==> src/rtl/fht_input_loader.sv <==
// Streams samples into four FHT bank RAMs in bit-reversed order, then pulses
// the transform start and waits for the transform to finish before loading again.
module fht_input_loader #(
  parameter int A_BIT = 9,
  parameter int D_BIT = 16
) (
  input  logic               iCLK,
  input  logic               iRESET,
  input  logic               iVALID,
  input  logic [D_BIT-1:0]   iDATA,
  output logic               oREADY,
  input  logic               iCLEAR,
  input  logic               iFHT_RDY,
  output logic [A_BIT-1:0]   oWR_ADDR,
  output logic [D_BIT-1:0]   oWR_DATA,
  output logic [3:0]         oWE,
  output logic               oSTART,
  output logic [A_BIT+1:0]   oCNT,
  output logic               oOVF
);

  // state | meaning
  // LOAD  | accepting samples, writing banks
  // FLUSH | final bank write on the bus
  // START | oSTART pulse to fht_control
  // WAIT  | transform running; wait for RDY rising edge
  typedef enum logic [1:0] {LOAD, FLUSH, START, WAIT} state_t;

  localparam int C_BIT = A_BIT + 2;
  localparam logic [C_BIT-1:0] CNT_ONE = 1;

  state_t           state;
  logic             rdy_q;
  logic             rdy_prev;
  logic             xfer;
  logic [C_BIT-1:0] rev;
  logic [1:0]       bank;

  assign oREADY = (state == LOAD);
  assign xfer   = iVALID & oREADY;

  always_comb begin
    rev = '0;
    for (int k = 0; k < C_BIT; k++) rev[k] = oCNT[C_BIT-1-k];
  end

  assign bank = rev[C_BIT-1:A_BIT];

  always_ff @(posedge iCLK or negedge iRESET) begin
    if (!iRESET) begin
      state    <= LOAD;
      oCNT     <= '0;
      oWE      <= '0;
      oWR_ADDR <= '0;
      oWR_DATA <= '0;
      oSTART   <= 1'b0;
      oOVF     <= 1'b0;
      rdy_q    <= 1'b1;
      rdy_prev <= 1'b1;
    end else begin
      rdy_q    <= iFHT_RDY;
      rdy_prev <= rdy_q;
      oWE      <= '0;
      oSTART   <= 1'b0;
      if (iCLEAR) begin
        state <= LOAD;
        oCNT  <= '0;
        oOVF  <= 1'b0;
      end else begin
        if (iVALID && state != LOAD) oOVF <= 1'b1;
        case (state)
          LOAD: begin
            if (xfer) begin
              oWE      <= 4'b0001 << bank;
              oWR_ADDR <= rev[A_BIT-1:0];
              oWR_DATA <= iDATA;
              // counter wraps to zero on the last index of the block
              oCNT     <= oCNT + CNT_ONE;
              if (&oCNT) state <= FLUSH;
            end
          end
          FLUSH: begin
            state  <= START;
            oSTART <= 1'b1;
          end
          START: state <= WAIT;
          WAIT: begin
            // only a fresh rising edge releases; a stale high level does not
            if (rdy_q && !rdy_prev) state <= LOAD;
          end
          default: state <= LOAD;
        endcase
      end
    end
  end

endmodule
==> config.mk <==
export PLATFORM = asap7
export DESIGN_NAME = fht_input_loader
export DESIGN_NICKNAME = d
export VERILOG_FILES = /design/src/rtl/fht_input_loader.sv
export SDC_FILE = /design/constraint.sdc
export NUM_CORES = 1
export LEC_CHECK = 0
export ABC_CLOCK_PERIOD_IN_PS = 220
export BUFFER_PORTS_ARGS = -buffer_cell BUFx3_ASAP7_75t_R
export CORE_MARGIN = 1.2
export CORE_UTILIZATION = 53
export CORNER = BC
export CTS_BUF_LIST = BUFx16f_ASAP7_75t_R
export DETAILED_ROUTE_END_ITERATION = 8
export HOLD_SLACK_MARGIN = 8.0
export PLACE_DENSITY = 0.81
export RECOVER_POWER = 100
export SLEW_MARGIN = 10
export SYNTH_ARGS = -nofsm -noshare
export SYNTH_HDL_FRONTEND = slang
export SYNTH_SLANG_ARGS = --single-unit
==> constraint.sdc <==
# times in ps, capacitances in fF
create_clock -name iCLK -period 220 [get_ports iCLK]
set_input_delay 44 -clock iCLK [delete_from_list [all_inputs] [get_ports iCLK]]
set_output_delay 44 -clock iCLK [all_outputs]
set_load 2 [all_outputs]
# After elaboration in Yosys (flattened, before gate mapping)
# Index checks and enable logic that the tools add are counted.
[word_totals]
reg_bits = 46
inputBits = 21
out_inout_bits = 43
elab_cells = 46
[classes]
add_sub_neg = 1
eq_ne = 6
shift = 1
muxes = 15
bitwise = 2
n_reduce_logical = 12
[op_table]
columns = ["cell", "n"]
rows = [
  ["$mux W11", 3],
  ["$mux W4", 3],
  ["$add A11 B1 Y11 const B", 1],
  ["$reduce_and A11 Y1", 1],
  ["$mux W2", 4],
  ["$pmux W2 S4", 1],
  ["$reduce_bool A2 Y1", 4],
  ["$ne A3 B1 Y1 const B", 2],
  ["$reduce_and A3 Y1", 2],
  ["$eq A2 B2 Y1 const B", 2],
  ["$mux W1", 4],
  ["$shl A1 B2 Y4 const A", 1],
  ["$ne A3 B3 Y1 const B", 1],
  ["$eq A2 B1 Y1 const B", 1],
  ["$logic_and A1 B1 Y1", 2],
  ["$logic_not A2 Y1", 1],
  ["$reduce_and A2 Y1", 1],
  ["$and A1 B1 Y1", 1],
  ["$logic_not A1 Y1", 1],
  ["$not A1 Y1", 1],
]

# Depth between registers and ports, before layout
# Gate-level depths: netlist (run 1).
[depth]
depth_word = 5
depth_mapped = 5
mapped_depth_nobuf = 4

# Worst setup path after synthesis (run 1)
# Ideal clock, no wire load.
[synth_timing]
kind = "register to register"
from = "register oCNT[1]"
to = "register oCNT[7]"
setup_time_ps = 14.9
arrival_ps = 167.3
required_time_ps = 205.1
setup_slack_ps = 37.8
path_stages_with_launch = 5
n_path_buf = 0
period_less_slack_ps = 182.2
cell_sequence = "DFFASRHQNx1 > OR4x2 > OR4x1 > NAND2x1 > AND4x2"
[synth_between]
elab_chain_cells = 4
[synth_lines]
columns = ["item", "line", "rtl"]
rows = [
  ["start: declaration", "18", "output logic [A_BIT+1:0] oCNT,"],
  ["start signal: assignment", "78", "oCNT <= oCNT + CNT_ONE;"],
  ["$add A11 B1 Y11", "78", ""],
  ["$mux W11", "73", "if (xfer) begin"],
  ["$mux W11", "71", "case (state)"],
  ["$mux W11", "65", "if (iCLEAR) begin"],
]
# No other way between the ends. The select of a mux whose other input is x is not followed.
# A chain may end at the register's enable or synchronous reset.

# Worst setup path after layout (run 1)
[layout_timing]
from = "register state[1]"
to = "register oCNT[2]"
[layout_between]
elab_chain_cells = 4
elab_cells_between_ends = 5
cone_classes = "1 x bitwise; 4 x reduce/logical"
[layout_lines]
columns = ["item", "line", "rtl"]
rows = [
  ["start: declaration", "32", "state_t state;"],
  ["start signal: assignment", "51", "state <= LOAD;"],
  ["start signal: assignment", "66", "state <= LOAD;"],
  ["start signal: assignment", "79", "if (&oCNT) state <= FLUSH;"],
  ["$logic_not A2 Y1 *", "39, 71", ""],
  ["$and A1 B1 Y1", "40", "assign xfer = iVALID & oREADY;"],
  ["$reduce_bool A2 Y1 (no source line)", "-", ""],
  ["$reduce_and A2 Y1 (no source line) *", "-", ""],
]
# Mark *: on every way between the ends. The rest lies on a longest branch, timed or not.

==> results.tsv, run 1 <==
stage	metric	value	unit
clock_network	clock_tree.htree_level_count	2	
detailed_routing	vias_per_cell	5.69	
pwr	power_frac_comb	0.199	
die	coreArea	54.3	um2
pwr	clockPowerShare	0.442	
die	start_util	0.552	
grt	grt_start_max_net_pins	33	
cells_and_area	areaGrowthSynthToFinish	33.7	%
setup_path	path_class	register to register	
min_path	worst_hold_path.endpoint	rdy_q	
logic_synthesis	synth_area_per_cell	0.149	um2
timing	fin_crit_sh	0.924	
logic_synthesis	netlist_area	30.0	um2
logic_synthesis	synth_commonest_cells	48 x INVx1, 46 x DFFASRHQNx1, 22 x AND2x2	
cells_and_area	final_area	40.1	um2
min_path	worstHoldPathType	input pin to register	
cells_and_area	final_cells	370	
logic_synthesis	synth_adder_area_share	0	
logic_synthesis	synth_cell_types	22	
die	die_y	9.92	um
logic_synthesis	yosysTopAreaCell	DFFASRHQNx1	
setup_path	path_delay_family	simple AND/OR/NAND/NOR gates	
setup_path	max_stage_delay	61	ps
grt	grtUsagem4	0.0177	
placement	port_buffers	63	
timing	fin_skew	3.14	ps
timing	drv_slew	0	
cells_and_area	nets	336	
setup_path	critPathLaunchType	register	
setup_path	crit_chain	NAND3x2 -> BUFx2 -> OR3x1 -> XNOR2x2 -> AND2x2	
timing	tightest_slew	104	ps
setup_path	worstPathMaxFanout	14	
clock_network	hold_buffers	0	
grt	grt_use_m2	0.151	
logic_synthesis	synth.most_common_cell	INVx1	
cells_and_area	drive_gt1_frac	0.380	
setup_path	reg2reg_to	oCNT[2]	
outcome	status	finished, final reports clean	
placement	dp_slack	27.2	ps
clock_network	path_clk_slew	10	ps
logic_synthesis	ys_seq_elements	46	
pwr	power_density	18800	mW/mm2
placement	place_area	39.1	um2
grt	use_m3	0.142	
setup_path	cp.required	237	ps
logic_synthesis	ys_async_sr_fraction	1.00	
clock_network	clock_latency	33	ps
timing	period_minus_slack	203	ps
timing	worst_slack	16.8	ps
clock_network	cts_buffer_depth	2	
placement	place_inst	362	
logic_synthesis	synth_top_cell_area_share	0.581	
timing	setup-tns-final	0	ps
timing	hold_viol_final	0	
cells_and_area	num_antenna_cells	0	
grt	grt_pass1_wl	899	um
setup_path	crit_path_end_kind	register	
clock_network	post-cts-setup-buffers	0	
logic_synthesis	synth_compound_area_frac	0.0987	
pwr	peakVddDrop	5.44	mV
detailed_routing	wl_per_cell	1.52	um
cells_and_area	nFillCells	334	
detailed_routing	routed_wl	561	um
grt	grtUsageTotal	0.0728	
placement	place_congestion	0.532	
logic_synthesis	synth-simple-area-share	0.198	
min_path	hold_depth	1	
setup_path	ff2ff_setup_slack	17	ps
min_path	hp-start	iFHT_RDY	
logic_synthesis	synth_top_cells_by_area	DFFASRHQNx1 58%, INVx1 7.0%, AND2x2 6.4%	
grt	overflow	0	
timing	rsz0062_at_grt	false	
setup_path	worstReg2RegStart	state[1]	
detailed_routing	drt-initial-drc-count	32	
timing	setup_violations	0	
grt	grt_pass1_vias	1945	
grt	grt_busiest_layer	M2	
pwr	power.leakage	19.1	nW
pwr	p_total	754	uW
die	rows	27	
timing	whs	10.7	ps
setup_path	r2r_cells	5	
timing	fmax	4920	MHz
logic_synthesis	syn_inst	201	
pwr	internal_power	543	uW
clock_network	root_buffer	BUFx16f	
logic_synthesis	synth_comb_area_leader	simple AND/OR/NAND/NOR gates	
detailed_routing	drtAntennaViolNets	0	
detailed_routing	firstDrtPassIters	5	
detailed_routing	route.detailed.drc	0	
pwr	seq_power_share	0.360	
clock_network	cts_resized	0	
pwr	power_switching	210	uW
die	die_x	9.92	um
clock_network	cts_made_buffers	5	
logic_synthesis	synth_xor_area_frac	0.0335	
timing	slew_headroom	0.676	
detailed_routing	via_count	2105	
logic_synthesis	yosysSeqAreaShare	0.581	
clock_network	cts.sinks	46	
placement	hpwl	431	um
logic_synthesis	ys.flop_type	DFFASRHQNx1	
setup_path	path_buf_inv	1	
die	dieArea	98.4	um2
pwr	p_sw_frac	0.279	
setup_path	cp.arrival	220	ps
flow_run	cap_violations	0	
cells_and_area	final_core_util	0.738	
clock_network	cts_tree	built	
logic_synthesis	ys_warn_count	1	
die	ios	64	
setup_path	slowest_stage	DFFASRHQNx1	
## per-layer routing
metal / vias up / part of all wire / wire length (um)
M6: 0 / 0 / 0
M5: 0 / 0.094 / 53
M2: 1123 / 0.35 / 194
M3: 132 / 0.48 / 269
M1: 795 / - / -
M7: - / 0 / 0
M4: 55 / 0.077 / 43
## power groups by stage
stage                     clock network [mW]  registers, mW  logic (mW)
after floorplan                            0          0.276      0.0905
after detailed placement                   0          0.275       0.163
after global routing                   0.344          0.272       0.158
after CTS                              0.334          0.272       0.164
after global placement                     0          0.275       0.163
final                                  0.333          0.271       0.150
## layout make-up
| type | count | area (um2) | share of cell area |
|---|---|---|---|
| Multi-Input combinational cell | 99 | 9.89 | 0.247 |
| Tie cell | 46 | 2.01 | 0.0502 |
| Clock buffer | 5 | 1.60 | 0.0400 |
| Sequential cell | 46 | 17.4 | 0.435 |
| Inverter | 48 | 2.10 | 0.0524 |
| Clock inverter | 3 | 0.175 | 0.00436 |
| Tap cell | 54 | 1.57 | 0.0393 |
| Timing Repair Buffer | 69 | 5.31 | 0.132 |
## logic make-up after synthesis
group / Yosys count
buffers and inverters: 55
and+or+nand+nor: 63
other: 1
DFF: 46
AOI/OAI and AO/OA: 30
xor gates and xnor gates: 6
## worst max-delay path by stage
stage                     slack [ps]       to  cells after the start  startpoint
after CTS                         24  oCNT[2]                      5    state[1]
after global placement            31  oCNT[2]                      5    state[1]
after floorplan                   38  oCNT[7]                      4     oCNT[1]
after global routing              10   oWE[3]                      5    state[1]
final                             17  oCNT[2]                      5    state[1]
after detailed placement          27  oCNT[2]                      5    state[1]
## cell usage in the layout (no fill, tap or decap), drive strengths merged
cell type  count
AND4           1
OA21          11
OR4            4
DFFASRHQN     46
NAND2          5
XNOR2          6
OR5            2
NOR2           1
NAND3          1
TIEHI         46
OAI21          3
BUF           74
OR3           15
AND2          22
AOI211         1
OR2            3
AND3           9
INV           51
AO21          15
## sequential cells by signal, indices dropped and copies added (netlist names)
name	count
oCNT	11
oOVF	1
oSTART	1
oWE	4
oWR_ADDR	9
oWR_DATA	16
rdy_prev	1
rdy_q	1
state	2
Note: power is estimated with default switching activity, not from simulation.
==> run 2: changes to the inputs <==
--- a/config.mk
+++ b/config.mk
@@ -5,15 +5,16 @@
 export SDC_FILE = /design/constraint.sdc
 export NUM_CORES = 1
 export LEC_CHECK = 0
+export ABC_AREA = 1
 export ABC_CLOCK_PERIOD_IN_PS = 220
 export BUFFER_PORTS_ARGS = -buffer_cell BUFx3_ASAP7_75t_R
 export CORE_MARGIN = 1.2
-export CORE_UTILIZATION = 53
+export CORE_UTILIZATION = 54
 export CORNER = BC
 export CTS_BUF_LIST = BUFx16f_ASAP7_75t_R
 export DETAILED_ROUTE_END_ITERATION = 8
 export HOLD_SLACK_MARGIN = 8.0
-export PLACE_DENSITY = 0.81
+export PLACE_DENSITY = 0.82
 export RECOVER_POWER = 100
 export SLEW_MARGIN = 10
 export SYNTH_ARGS = -nofsm -noshare
==> results.tsv, run 2 <==
stage	metric	value	unit	change
cells_and_area	top_regs	oWR_DATA x16, oCNT x11, oWR_ADDR x9		
clock_network	post-cts-setup-buffers	0		unchanged
cells_and_area	num_antenna_cells	0		unchanged
logic_synthesis	synth.most_common_cell	INVx1		
timing	slew_headroom	0.496		-0.181
die	coreArea	55.5	um2	+2.2%
logic_synthesis	synth_top_cells_by_area	DFFASRHQNx1 55%, AO21x1 8.3%, INVx1 7.0%		
timing	period_minus_slack	202	ps	-0.784 ps
detailed_routing	via_count	2289		+8.7%
clock_network	cts.sinks	46		unchanged
timing	whs	11.1	ps	+0.337 ps
setup_path	critPathLaunchType	register		
pwr	peakVddDrop	6.81	mV	+25%
cells_and_area	largest_register_ffs	16		unchanged
clock_network	hold_buffers	0		unchanged
timing	setup_violations	0		unchanged
setup_path	ff2ff_setup_slack	18	ps	about the same
timing	rsz0062_at_grt	false		
timing	drv_slew	0		unchanged
timing	hold_viol_final	0		unchanged
min_path	worstHoldPathType	input pin to register		
pwr	power.leakage	18.8	nW	-1.9%
setup_path	worstReg2RegStart	state[1]		
flow_run	cap_violations	0		unchanged
setup_path	crit_path_end	oWR_ADDR[8]		
cells_and_area	final_core_util	0.744		+0.00636
grt	grt_pass1_wl	986	um	+9.7%
die	dieArea	101	um2	+2.9%
logic_synthesis	yosysTopAreaCell	DFFASRHQNx1		
detailed_routing	wl_per_cell	1.62	um	+7.0%
cells_and_area	final_cell_mix	52 x INVx1, 47 x BUFx2, 46 x DFFASRHQNx1, 46 x TIEHIx1, 30 x AO21x1		
die	rows	27		unchanged
clock_network	path_clk_slew	9	ps	about the same
grt	grt_pass1_vias	2125		+9.3%
cells_and_area	final_area	41.3	um2	+3.1%
detailed_routing	vias_per_cell	5.96		+4.8%
logic_synthesis	ys_warn_count	1		unchanged
logic_synthesis	synth_area_per_cell	0.144	um2	-3.8%
logic_synthesis	ys_async_sr_fraction	1.00		unchanged
logic_synthesis	yosysSeqAreaShare	0.550		-0.0318
grt	grtUsageTotal	0.0774		+0.00459
die	start_util	0.572		+0.0195
detailed_routing	drtAntennaViolNets	0		unchanged
cells_and_area	nFillCells	319		-4.5%
logic_synthesis	netlist_area	31.7	um2	+5.8%
placement	place_area	40.4	um2	+3.5%
min_path	hp-start	iFHT_RDY		
detailed_routing	drt-initial-drc-count	87		+170%
logic_synthesis	synth_top_cell_area_share	0.550		-0.0318
clock_network	cts_tree	built		
detailed_routing	firstDrtPassIters	4		-1
setup_path	crit_start	state[1]		
placement	place_congestion	0.515		-3.2%
setup_path	cp.required	237	ps	about the same
logic_synthesis	syn_inst	221		+10%
placement	port_buffers	63		unchanged
clock_network	cts_made_buffers	5		unchanged
logic_synthesis	synth_cell_types	28		+27%
logic_synthesis	ys.flop_type	DFFASRHQNx1		
setup_path	crit_path_end_kind	register		
cells_and_area	drive_gt1_frac	0.264		-0.116
outcome	status	finished, final reports clean		
logic_synthesis	synth_commonest_cells	51 x INVx1, 46 x DFFASRHQNx1, 30 x AO21x1		
setup_path	path_class	register to register		
timing	tightest_slew	161	ps	+57.8 ps
die	ios	64		unchanged
pwr	power_density	20200	mW/mm2	+7.4%
clock_network	clock_tree.htree_level_count	2		unchanged
clock_network	root_buffer	BUFx16f		
setup_path	worstPathMaxFanout	30		+16
setup_path	cp.arrival	219	ps	about the same
cells_and_area	areaGrowthSynthToFinish	30.2	%	
cells_and_area	regMostFlops	oWR_DATA		
grt	grt_start_max_net_pins	47		+42%
timing	fmax	4940	MHz	+0.39%
detailed_routing	routed_wl	623	um	+11%
timing	fin_crit_sh	0.920		-0.00356
timing	fin_skew	2.81	ps	-0.332 ps
setup_path	reg2reg_to	oWR_ADDR[8]		
clock_network	clock_latency	32	ps	about the same
setup_path	r2r_cells	5		unchanged
grt	overflow	0		unchanged
placement	hpwl	471	um	+9.2%
die	die_x	10.1	um	+1.4%
die	die_y	10.1	um	+1.4%
cells_and_area	nets	352		+4.8%
detailed_routing	route.detailed.drc	0		unchanged
clock_network	cts_buffer_depth	2		unchanged
cells_and_area	final_common_cell	INVx1		
logic_synthesis	ys_seq_elements	46		unchanged
timing	setup-tns-final	0	ps	unchanged
clock_network	cts_resized	0		unchanged
[run 2: logic make-up after synthesis]
group | after synthesis | share of synthesized area
other | 1 | 0.00138
and+or+nand+nor | 68 | 0.205
xor gates and xnor gates | 1 | 0.00506
buffers and inverters | 60 | 0.0938
DFF | 46 | 0.550
AOI/OAI and AO/OA | 45 | 0.145
[run 2: worst max-delay path, stage by stage, from the launching register on]
cell	delay, ps
DFFASRHQNx1	48
NAND2x1	29
NOR2x2	25
NAND2x2	26
BUFx6f	28
AO21x1	19
[run 2: power breakdown]
| part | total [mW] | switching [mW] | leakage (nW) | internal, mW |
|---|---|---|---|---|
| Clock | 0.323 | 0.115 | 1.66 | 0.208 |
| Sequential | 0.294 | 0.0153 | 4.89 | 0.279 |
| Combinational | 0.217 | 0.126 | 12.2 | 0.0904 |
| Total | 0.834 | 0.257 | 18.8 | 0.578 |
[run 2: stage by stage]
step | total power [mW] | std cells | setup slack, ps
final | 0.834 | 384 | 17.6
after global routing | 0.860 | 384 | 13.7
after CTS | 0.857 | 384 | 33.4
after detailed placement | 0.535 | 378 | 34.5
after global placement | 0.533 | 378 | 37.4
after floorplan | 0.442 | 266 | 53.0
[run 2: area by class of cell]
cell class                      instances  area [um2]  area share
Clock inverter                          1      0.0583     0.00141
Tie cell                               46        2.01      0.0487
Tap cell                               54        1.57      0.0381
Inverter                               52        2.27      0.0550
Multi-Input combinational cell        114        11.2       0.271
Timing Repair Buffer                   66        5.15       0.125
Sequential cell                        46        17.4       0.422
Clock buffer                            5        1.60      0.0388
[run 2: per-layer routing]
metal / global-route usage / wire, um
M4: 0.0270 / 50
M7: 0 / 0
M2: 0.157 / 213
M5: 0.0406 / 46
M6: 0 / 0
M3: 0.155 / 312
[run 2: how the worst min path moves through the flow]
stage          endpoint  slack [ps]  depth (start not counted)
2_1_floorplan  rdy_prev          18                          0
3_3_place_gp   rdy_prev          34                          1
3_5_place_dp   rdy_prev          35                          1
4_1_cts           rdy_q          10                          1
5_1_grt           rdy_q          11                          1
6_report          rdy_q          11                          1
